==> config.mk <==
export PLATFORM = asap7
export DESIGN_NAME = fir_decim_fifo
export DESIGN_NICKNAME = d
export VERILOG_FILES = /design/src/rtl/fir_decim_fifo.sv
export SDC_FILE = /design/constraint.sdc
export NUM_CORES = 1
export LEC_CHECK = 0
export BUFFER_PORTS_ARGS = -buffer_cell BUFx4_ASAP7_75t_R
export CORE_ASPECT_RATIO = 0.8
export CORE_MARGIN = 0.75
export CORE_UTILIZATION = 55
export CORNER = TC
export CTS_BUF_LIST = BUFx16f_ASAP7_75t_R
export CTS_CLUSTER_DIAMETER = 10
export DETAILED_ROUTE_END_ITERATION = 10
export GPL_TIMING_DRIVEN = 0
export PLACE_DENSITY = 0.84
export SLEW_MARGIN = 0
export SYNTH_ARGS = -nofsm -noshare
export SYNTH_HDL_FRONTEND = slang
export SYNTH_SLANG_ARGS = --single-unit
==> constraint.sdc <==
# times in ps, capacitances in fF
create_clock -name clk -period 290 [get_ports clk]
set_input_delay 58 -clock clk [delete_from_list [all_inputs] [get_ports clk]]
set_output_delay 58 -clock clk [all_outputs]
set_load 1 [all_outputs]
==> src/rtl/fir_decim_fifo.sv <==
// Decimator and output buffer behind the FIR: keeps every DECIM-th valid sample,
// rounds/shifts/saturates it to OUT_WIDTH and queues it in a small valid/ready FIFO.
module fir_decim_fifo #(
  parameter int DATA_WIDTH = 16,
  parameter int OUT_WIDTH  = 12,
  parameter int SHIFT      = 4,
  parameter int DECIM      = 4,
  parameter int FIFO_DEPTH = 8
) (
  input  logic                          clk,
  input  logic                          rst,
  input  logic                          flush,
  input  logic                          in_valid,
  input  logic signed [DATA_WIDTH-1:0]  y_in,
  output logic                          m_valid,
  input  logic                          m_ready,
  output logic signed [OUT_WIDTH-1:0]   m_data,
  output logic [$clog2(FIFO_DEPTH):0]   fifo_count,
  output logic                          overflow,
  output logic                          sat,
  output logic [7:0]                    drop_count
);

  localparam int AW  = $clog2(FIFO_DEPTH);
  localparam int CW  = AW + 1;
  localparam int PW  = (DECIM > 1) ? $clog2(DECIM) : 1;
  localparam int TW  = DATA_WIDTH + 1;
  localparam int RSH = (SHIFT > 0) ? SHIFT - 1 : 0;

  localparam logic [CW-1:0]        DEPTH_C = CW'(FIFO_DEPTH);
  localparam logic [PW-1:0]        PH_LAST = PW'(DECIM - 1);
  localparam logic signed [TW-1:0] RND     = (SHIFT > 0) ? (TW'(1) <<< RSH) : '0;
  localparam logic signed [TW-1:0] OMAX    = TW'((2 ** (OUT_WIDTH - 1)) - 1);
  localparam logic signed [TW-1:0] OMIN    = TW'(-(2 ** (OUT_WIDTH - 1)));

  // One guard bit keeps the rounding add from wrapping at full-scale positive input.
  function automatic logic signed [TW-1:0] round_shift(input logic signed [DATA_WIDTH-1:0] x);
    logic signed [TW-1:0] t;
    t = {x[DATA_WIDTH-1], x} + RND;
    return t >>> SHIFT;
  endfunction

  // Returns {saturated flag, clamped value}.
  function automatic logic [OUT_WIDTH:0] saturate(input logic signed [TW-1:0] r);
    if (r > OMAX)      return {1'b1, OMAX[OUT_WIDTH-1:0]};
    else if (r < OMIN) return {1'b1, OMIN[OUT_WIDTH-1:0]};
    else               return {1'b0, r[OUT_WIDTH-1:0]};
  endfunction

  logic [PW-1:0]                phase;
  logic                         keep_p0;
  logic [OUT_WIDTH:0]           res_p0;
  logic                         vld_p1;
  logic signed [OUT_WIDTH-1:0]  data_p1;
  logic signed [OUT_WIDTH-1:0]  mem [FIFO_DEPTH];
  logic [AW-1:0]                wr_ptr, rd_ptr;
  logic [CW-1:0]                count;
  logic                         pop, push, drop;

  // ---- p0: phase select and arithmetic on the incoming sample
  assign keep_p0 = in_valid && (phase == '0);
  assign res_p0  = saturate(round_shift(y_in));

  // ---- p1 -> FIFO: push arbitration against a same-cycle pop
  assign m_valid    = (count != '0);
  assign pop        = m_valid && m_ready;
  assign push       = vld_p1 && ((count < DEPTH_C) || pop);
  assign drop       = vld_p1 && !push;
  assign m_data     = m_valid ? mem[rd_ptr] : '0;
  assign fifo_count = count;

  always_ff @(posedge clk) begin
    if (keep_p0) data_p1 <= res_p0[OUT_WIDTH-1:0];
    if (push)    mem[wr_ptr] <= data_p1;
  end

  always_ff @(posedge clk or posedge rst) begin
    if (rst) begin
      phase      <= '0;
      vld_p1     <= 1'b0;
      wr_ptr     <= '0;
      rd_ptr     <= '0;
      count      <= '0;
      overflow   <= 1'b0;
      sat        <= 1'b0;
      drop_count <= '0;
    end else if (flush) begin
      phase      <= '0;
      vld_p1     <= 1'b0;
      wr_ptr     <= '0;
      rd_ptr     <= '0;
      count      <= '0;
      overflow   <= 1'b0;
      sat        <= 1'b0;
      drop_count <= '0;
    end else begin
      if (in_valid) phase <= (phase == PH_LAST) ? '0 : phase + 1'b1;
      vld_p1 <= keep_p0;
      if (keep_p0 && res_p0[OUT_WIDTH]) sat <= 1'b1;
      if (push) wr_ptr <= wr_ptr + 1'b1;
      if (pop)  rd_ptr <= rd_ptr + 1'b1;
      case ({push, pop})
        2'b10:   count <= count + 1'b1;
        2'b01:   count <= count - 1'b1;
        default: count <= count;
      endcase
      if (drop) begin
        overflow <= 1'b1;
        if (drop_count != 8'hFF) drop_count <= drop_count + 1'b1;
      end
    end
  end

endmodule

==> flow_summary.ini, run 1 <==
[layout]
fin_nets = 851
final_cell_mix = 108 x DFFHQNx1, 95 x NAND2x1, 77 x INVx1
diodes = 0
final_common_cell = DFFHQNx1
register_area_um2 = 40.21
multi_input_area_um2 = 49.15
fin_cells = 930
final_layout_size_suffix_gt1_share_pct = 40.74
area_growth_pct = 16.70
fillCellCount = 808

[worst_setup_path]
r2r-end = mem[7][3]
required_ps = 232
critPathMaxFanout = 10
crit_path_end_kind = output port
worstSetupPathType = flop to output port
reg2reg_depth = 8
startpoint_type = flop
arrival_ps = 303
r2r_setup_slack_ps = 9
worstReg2RegStart = fifo_count[3]

[outcome]
violations = negative setup slack
status = complete, but fails checks

[grt]
gr-total-overflow = 0
grt_max_degree = 24
grt_pass1_vias = 6025
grt_pass1_wl_um = 2934
grt_usage_pct = 10.58

[min_path]
hold_start = y_in[14]
hold_class = input port to flop
whs_path_depth = 3
hold_end = data_p1[10]

[yosys]
synth_cell_types = 42
synthCells = 736
synth_top_area_share_pct = 32.09
yosys_warnings = 1
netlist_area_um2 = 98.14
synth_flop_cell = DFFHQNx1
synth_top_cell_by_area = DFFHQNx1
synth.yosys.seq_area_share_pct = 40.97
syn_area_per_cell_um2 = 0.1333
async_reset_ff_share_pct = 17.56
ys_top_cells_by_area = DFFHQNx1 32%, DFFASRHQNx1 8.9%, NAND2x1 8.5%, AOI21x1 7.6%, AND2x2 6.2%
ys_seq_elements = 131

[placement]
dp_slack_ps = -39.43
io_buffers = 42
dp_hpwl_um = 1345
dp.cells = 888
place_congestion = 0.5744

[detailed_routing]
m2_length_um = 739
routed_wl_um = 1841
first_pass_iters = 4
drt_iter0_drc = 118
drtAntennaViolNets = 0
drt-wirelength-per-cell_um = 1.980
num_vias = 6765
vias_per_cell = 7.274
drc = 0
route.m3.wl_um = 872
wl_m4_um = 197

[timing]
rsz0062_at_grt = yes
setup_ws_ps = -71.02
max_slew.worst_pin.slew_ps = 196.3
hold_viol = 0
slew_violations = 0
layout_worst_path_cycle_share_pct = 124.5
fmax_mhz = 2770
finalSetupViolCount = 12
fin_setup_tns_ps = -837.3
timing.slew.headroom_pct = 38.66
period_needed_ps = 361.0
fin_worst_skew_ps = 10.23

[clock_tree]
cts_tree = built
h-tree-depth = 4
cts_made_buffers = 17
cts.path.max_buffers = 2
cts_sinks = 131
cts_root_buffer = BUFx16f
clk_pin_slew_ps = 12
clk_latency_ps = 66

[die]
chipHeight_um = 13.45
die-area_um2 = 221.0
rows = 44
die_w_um = 16.43
core_um2 = 177.1
start_util_pct = 55.43
io_pins = 48

[power]
p_leak_nw = 116.1
vdd_ir_drop_max_mv = 9.248
powerDensity_nw_per_um2 = 15280

[run]
max_cap_violations = 0
[flip-flops by register name, indices dropped and copies added, names as in the netlist]
signal	flops
wr_ptr	3
rd_ptr	3
mem	96
phase	2
sat	1
drop_count	8
overflow	1
data_p1	12
vld_p1	1
fifo_count	4
[worst max-delay path by stage]
stage | endpoint | start | slack, ps
after floorplan | fifo_count[1] | fifo_count[0] | 6
after global placement | m_data[4] | rd_ptr[1] | -42
after detailed placement | m_data[4] | rd_ptr[1] | -39
after CTS | m_data[9] | rd_ptr[0] | -70
after global routing | m_data[0] | rd_ptr[0] | -80
final | m_data[9] | rd_ptr[0] | -71
[cell type report]
cell class | count | area share (%)
multi-input cells | 470 | 42.92
flip-flops and latches | 131 | 35.11
plain buffers | 55 | 4.850
clock buffers | 17 | 4.761
repair buffers | 54 | 4.749
inverters | 77 | 3.004
well taps | 88 | 2.241
clock inverters | 15 | 1.489
tie cells | 23 | 0.8784
[synth_stat cells, drive strengths merged (2+ instances only)]
cell type,n
NOR2,12
DFFASRHQN,23
AO211,2
DFFHQN,108
AND2,69
OAI21,2
INV,77
AOI21,64
AND3,27
NAND3,3
XNOR2,9
OR4,4
AND5,9
NAND2,95
AOI22,6
NOR3,2
OA31,2
OR3,32
AND4,3
OR2,6
XOR2,5
OA211,51
AO32,2
OR5,2
AO21,8
OA21,51
BUF,57
[power breakdown]
group	switching [mW]	total, mW	internal [mW]
sequential	0.0337	0.627	0.593
combinational	0.207	0.426	0.219
clock	0.272	0.696	0.424
total	0.513	1.75	1.24
[metrics by stage]
stage	util (%)	cell area, um^2	hold slack, ps	power [mW]
final	64.68	114.5	25.23	1.749
after global routing	64.68	114.5	24.86	1.790
after CTS	64.65	114.5	25.24	1.749
after detailed placement	59.84	106.0	53.61	1.037
after global placement	59.84	106.0	52.92	1.034
after floorplan	-	99.10	52.07	0.9445
[worst max-delay path, stage by stage, from the launching register on]
cell and delay (ps):
DFFASRHQNx1 59, BUFx6f 26, BUFx6f 25, BUFx6f 25
OA211x2 34, OR3x1 30, AND3x1 19, BUFx4 26
[layer usage]
metal  global-route usage [%]  share of wire, %  vias to the layer above
M1                          -                 -                     2616
M2                      26.58                40                     3710
M3                      19.91                47                      392
M4                      3.182                11                       47
M5                      2.115               1.7                        0
M6                          0                 0                        0
M7                          0                 0                        -
[kinds of logic (layout without fill, tap and decap cells)]
| family | count (synthesis) | after routing | share of synthesized area [%] |
|---|---|---|---|
| DFF | 131 | 131 | 40.97 |
| buffers and inverters | 134 | 218 | 8.899 |
| and+or+nand+nor | 264 | 264 | 25.14 |
| adders and majority gates | 1 | 1 | 0.2080 |
| AOI/OAI and AO/OA | 191 | 191 | 22.45 |
| other | 1 | 23 | 0.04457 |
| xor gates and xnor gates | 14 | 14 | 2.288 |
[repair_timing]
| item | 4_1_cts | 5_1_grt |
|---|---|---|
| pin swaps | 2 | 3 |
| endpoints found under the setup margin | 15 | 15 |
| resized for setup | 23 | 4 |
| setup buffers | 8 | 4 |
| hold buffers | 0 | 0 |
| cloned | 1 | 0 |
Note: power is estimated with default switching activity, not from simulation.
==> run 2, diff against run 1 <==
Settings changed: ABC_AREA set to 1.
==> flow_summary.ini, run 2 <==
[placement]
dp_slack_ps = -49.68
dp.cells = 840
dp_hpwl_um = 1318
io_buffers = 43
place_congestion = 0.5768
placed_cell_area_um2 = 99.44

[grt]
grt_pass1_vias = 6036
use_m4_pct = 2.862
grt_usage_pct = 11.26
gr-total-overflow = 0
grt_pass1_wl_um = 2932
grt_max_degree = 24
grt.busiest_layer = M2
grtUsagem2_pct = 27.13
grt_use_m3_pct = 22.05

[min_path]
hold_class = input port to flop
hold_start = flush
hold_end = sat
whs_path_depth = 2

[yosys]
synth_cell_types = 31
synth_flop_cell = DFFHQNx1
async_reset_ff_share_pct = 17.56
synth_top_area_share_pct = 34.37
netlist_area_um2 = 91.64
yosys_warnings = 1
syn_area_per_cell_um2 = 0.1326
synth_top_cell_by_area = DFFHQNx1
synthCells = 691
synth.yosys.seq_area_share_pct = 43.88
yosysMostFrequentCell = AO21x1
synth_common_cells = 213 x AO21x1, 108 x DFFHQNx1, 104 x NOR2x1
ys_top_cells_by_area = DFFHQNx1 34%, AO21x1 20%, NOR2x1 9.9%, DFFASRHQNx1 9.5%, AOI21x1 4.2%
ys_seq_elements = 131

[layout]
largest_reg_flops = 96
area_growth_pct = 20.48
final_cell_mix = 213 x AO21x1, 108 x DFFHQNx1, 104 x NOR2x1
regMostFlops = mem
diodes = 0
fin_area_um2 = 110.4
final_layout_size_suffix_gt1_share_pct = 24.91
reg_top3 = mem x96, data_p1 x12, drop_count x8
fin_cells = 895
register_area_um2 = 40.21
fin_util_pct = 67.52
fillCellCount = 713
final_common_cell = AO21x1
fin_nets = 820
multi_input_area_um2 = 44.35

[detailed_routing]
routed_wl_um = 1871
drtAntennaViolNets = 0
drt_iter0_drc = 137
num_vias = 6524
drt-wirelength-per-cell_um = 2.091
drc = 0
first_pass_iters = 4
vias_per_cell = 7.289

[worst_setup_path]
r2r_setup_slack_ps = 5
reg2reg_depth = 8
max_stage_delay_ps = 59
required_ps = 232
crit_path_end_kind = output port
r2r-end = fifo_count[2]
worstReg2RegStart = fifo_count[1]
worstSetupPathType = flop to output port
crit_slowest_cell = DFFASRHQNx1
arrival_ps = 292
critPathMaxFanout = 6
startpoint_type = flop
crit_top_cell = AO21x1
critical_path.cell_chain = BUFx6f -> BUFx12f -> BUFx6f -> AO21x1 -> AO21x1 -> AO21x1 -> AOI21x1 -> BUFx4f

[clock_tree]
clk_latency_ps = 60
cts_sinks = 131
cts_made_buffers = 17
cts_tree = built
clk_pin_slew_ps = 11
h-tree-depth = 4
cts.path.max_buffers = 2
cts_hold_buffers = 0
cts_root_buffer = BUFx16f

[power]
vdd_ir_drop_max_mv = 7.597
powerDensity_nw_per_um2 = 18720
power.total_mw = 2.067
p_leak_nw = 106.8

[timing]
hold_viol = 0
holdWs_ps = 26.95
slew_violations = 0
rsz0062_at_grt = yes
fmax_mhz = 2857
setup_ws_ps = -60.00
fin_setup_tns_ps = -688.1
max_slew.worst_pin.slew_ps = 202.3
timing.slew.headroom_pct = 36.78
layout_worst_path_cycle_share_pct = 120.7
finalSetupViolCount = 12
fin_worst_skew_ps = 6.270
period_needed_ps = 350.0

[outcome]
violations = negative setup slack
status = complete, but fails checks

[run]
max_cap_violations = 0

[die]
die-area_um2 = 207.8
start_util_pct = 56.05
io_pins = 48
die_w_um = 15.93
rows = 42
core_um2 = 163.5
chipHeight_um = 13.05
[run 2: changes by cell type after synthesis, sizes merged, moves of 31 or more]
cell / before / now
AO21: 8 / 213
NOR2: 12 / 110
NAND2: 95 / 31
AND2: 69 / 15
OA211: 51 / 0
OA21: 51 / 18
AOI21: 64 / 33
[run 2: cell type report]
cell class | instances | share of cell area, %
tap | 84 | 2.219
inverter | 50 | 2.100
sequential | 131 | 36.42
clock buffer | 19 | 5.520
clock inverter | 13 | 0.7396
multi-input combinational | 465 | 40.17
timing repair buffer | 66 | 6.445
tie | 23 | 0.9112
buffer | 44 | 5.468
[run 2: kinds of logic after synthesis]
group                      Yosys count  synth area share, %
DFF                                131                43.88
buffers and inverters               94                7.669
adders and majority gates            1               0.2228
other                                1              0.04773
xor gates and xnor gates             8                1.400
and+or+nand+nor                    182                18.74
AOI/OAI and AO/OA                  274                28.04
[run 2: worst max-delay path, delay by kind of cell (launching register included)]
kind            cells  cell delay (ps)
buf+inv             4               85
compound gates      4               86
flops               1               59
[run 2: power breakdown]
| part | switching [mW] | internal [mW] |
|---|---|---|
| clock | 0.250 | 0.458 |
| sequential | 0.0463 | 0.623 |
| combinational | 0.318 | 0.371 |
[run 2: routing by layer]
| layer | part of all wire, % | vias to the layer above | wire, um |
|---|---|---|---|
| M6 | 0 | 0 | 0 |
| M4 | 11 | 44 | 200 |
| M1 | - | 2481 | - |
| M7 | 0 | - | 0 |
| M3 | 48 | 446 | 907 |
| M2 | 38 | 3553 | 719 |
| M5 | 2.4 | 0 | 44 |
[run 2: timing repair]
item / 4_1_cts / 5_1_grt
setup endpoints to repair: 14 / 22
setup buffers: 8 / 7
gates cloned: 3 / 5
endpoints found under the hold margin: 0 / 0
pin swaps: 8 / 8
gates resized for setup: 47 / 26
[run 2: worst max-delay path by stage]
stage                        from             to  slack (ps)
finish                  rd_ptr[0]      m_data[1]         -60
CTS                     rd_ptr[0]      m_data[1]         -64
global route            rd_ptr[0]     m_data[11]         -66
floorplan           fifo_count[0]  fifo_count[2]          -4
detailed placement      rd_ptr[1]      m_data[5]         -50
global placement        rd_ptr[1]      m_data[5]         -47
==> run 3, diff against run 2 <==
--- a/config.mk
+++ b/config.mk
@@ -18,3 +18,4 @@
 export PLACE_DENSITY = 0.84
-export SLEW_MARGIN = 0
+export SETUP_SLACK_MARGIN = 50.0
+export SLEW_MARGIN = 20
 export SYNTH_ARGS = -nofsm -noshare
==> constraint.sdc (replaced) <==
# times in ps, capacitances in fF
create_clock -name clk -period 290 [get_ports clk]
set_input_delay 14.5 -clock clk [delete_from_list [all_inputs] [get_ports clk]]
set_output_delay 14.5 -clock clk [all_outputs]
set_load 1 [all_outputs]
==> flow_summary.ini, run 3 (synthesis results as in run 2) <==
[outcome]
status = complete, but fails checks
violations = negative setup slack

[die]
core_um2 = 163.5
die_w_um = 15.93
rows = 42
chipHeight_um = 13.05
start_util_pct = 56.05
die-area_um2 = 207.8
io_pins = 48

[timing]
hold_viol = 0
period_needed_ps = 315.6
rsz0062_at_grt = yes
fmax_mhz = 3168
setup_ws_ps = -25.63
fin_setup_tns_ps = -285.0
fin_worst_skew_ps = 6.102
layout_worst_path_cycle_share_pct = 108.8
timing.slew.headroom_pct = 35.08
max_slew.worst_pin.slew_ps = 207.7
holdWs_ps = 0.8201
slew_violations = 0
finalSetupViolCount = 12

[layout]
fin_util_pct = 77.93
final_common_cell = AO21x1
fin_nets = 896
final_layout_size_suffix_gt1_share_pct = 42.16
final_cell_mix = 212 x AO21x1, 108 x DFFHQNx1, 76 x NOR2x2
fin_cells = 971
area_growth_pct = 39.05
reg_top3 = mem x96, data_p1 x12, drop_count x8
fillCellCount = 529
diodes = 0
regMostFlops = mem
largest_reg_flops = 96
fin_area_um2 = 127.4

[clock_tree]
clk_latency_ps = 60
cts_root_buffer = BUFx16f
cts_tree = built
cts_made_buffers = 17
cts.path.max_buffers = 2
cts_sinks = 131
clk_pin_slew_ps = 12
h-tree-depth = 4

[worst_setup_path]
crit_path_end_kind = output port
critPathMaxFanout = 7
required_ps = 276
startpoint = rd_ptr[0]
critical_path.cell_chain = BUFx3 -> INVx5 -> BUFx6f -> AO21x1 -> AO21x1 -> AO21x1 -> AOI21x1 -> BUFx4f
crit_buf_inv = 4
max_stage_delay_ps = 61
crit_family = buffers and inverters
reg2reg_depth = 9
r2r_setup_slack_ps = 7
worstSetupPathType = flop to output port
startpoint_type = flop
cp.depth = 8
arrival_ps = 301
crit_slowest_cell = DFFASRHQNx1
worstReg2RegStart = fifo_count[3]
crit_top_cell = AO21x1
r2r-end = mem[0][2]
crit_end = m_data[3]

[grt]
gr-total-overflow = 0
grtUsagem2_pct = 30.21
use_m4_pct = 5.666
grt_pass1_vias = 6692
grt_usage_pct = 13.93
grt_use_m3_pct = 29.18
grt_pass1_wl_um = 3503
grt.busiest_layer = M2
grt_max_degree = 24

[min_path]
hold_class = input port to flop

[placement]
dp_slack_ps = -17.74
io_buffers = 43
dp_hpwl_um = 1395
dp.cells = 840
placed_cell_area_um2 = 103.6
place_congestion = 0.5557

[detailed_routing]
vias_per_cell = 7.690
drt_iter0_drc = 204
routed_wl_um = 2552
drc = 0
drtAntennaViolNets = 0
num_vias = 7467
drt-wirelength-per-cell_um = 2.628
first_pass_iters = 4

[power]
vdd_ir_drop_max_mv = 7.021
p_leak_nw = 143.2
power.total_mw = 2.138
powerDensity_nw_per_um2 = 16780

[run]
max_cap_violations = 0
==> run 3: cell types whose count changed in the layout (fill, tap and decap cells not counted), sizes merged <==
| cell | previous run | this run |
|---|---|---|
| BUF | 129 | 203 |
| INV | 63 | 64 |
| CKINVDC | 0 | 1 |
==> run 3: power by group <==
| group | leakage (nW) | internal (mW) | switching, mW |
|---|---|---|---|
| registers | 27.0 | 0.623 | 0.0660 |
| clock network | 9.96 | 0.420 | 0.268 |
| logic | 106 | 0.414 | 0.348 |
==> run 3: area by class of cell <==
| class | count | area (um^2) | share of cell area, % |
|---|---|---|---|
| tie cells | 23 | 1.006 | 0.7896 |
| multi-input cells | 465 | 50.10 | 39.32 |
| flip-flops and latches | 131 | 40.21 | 31.56 |
| inverters | 50 | 2.406 | 1.888 |
| plain buffers | 44 | 7.494 | 5.882 |
| repair buffers | 142 | 16.93 | 13.29 |
| clock buffers | 17 | 5.453 | 4.280 |
| clock inverters | 15 | 1.371 | 1.076 |
| well taps | 84 | 2.449 | 1.922 |
==> run 3: worst min-delay path by stage <==
stage               startpoint     endpoint  slack (ps)  cells past startpoint
detailed placement       flush          sat          46                      2
CTS                   in_valid     phase[0]         0.7                      4
global route          y_in[14]  data_p1[11]           2                      4
finish                in_valid     phase[0]         0.8                      4
global placement         flush          sat          46                      2
floorplan             y_in[15]  data_p1[11]          23                      2
==> run 3: what timing repair did <==
item / 4_1_cts / 5_1_grt
gates cloned: 18 / 1
hold buffers: 15 / 0
setup endpoints to repair: 122 / 122
setup buffers: 49 / 16
hold endpoints to repair: 14 / 0
resized for setup: 140 / 46
pin swaps: 43 / 28
==> run 3: worst min-delay path: cells and delay by family <==
kind                   cells  cell delay (ps)
and+or+nand+nor            2               24
buffers and inverters      2               35
==> run 3: metal layers <==
layer | share of wire [%] | vias to the layer above | wire length [um]
M1 | - | 2632 | -
M6 | 0 | 0 | 0
M5 | 3.4 | 0 | 86
M3 | 53 | 648 | 1344
M4 | 13 | 95 | 323
M7 | 0 | - | 0
M2 | 31 | 4092 | 799
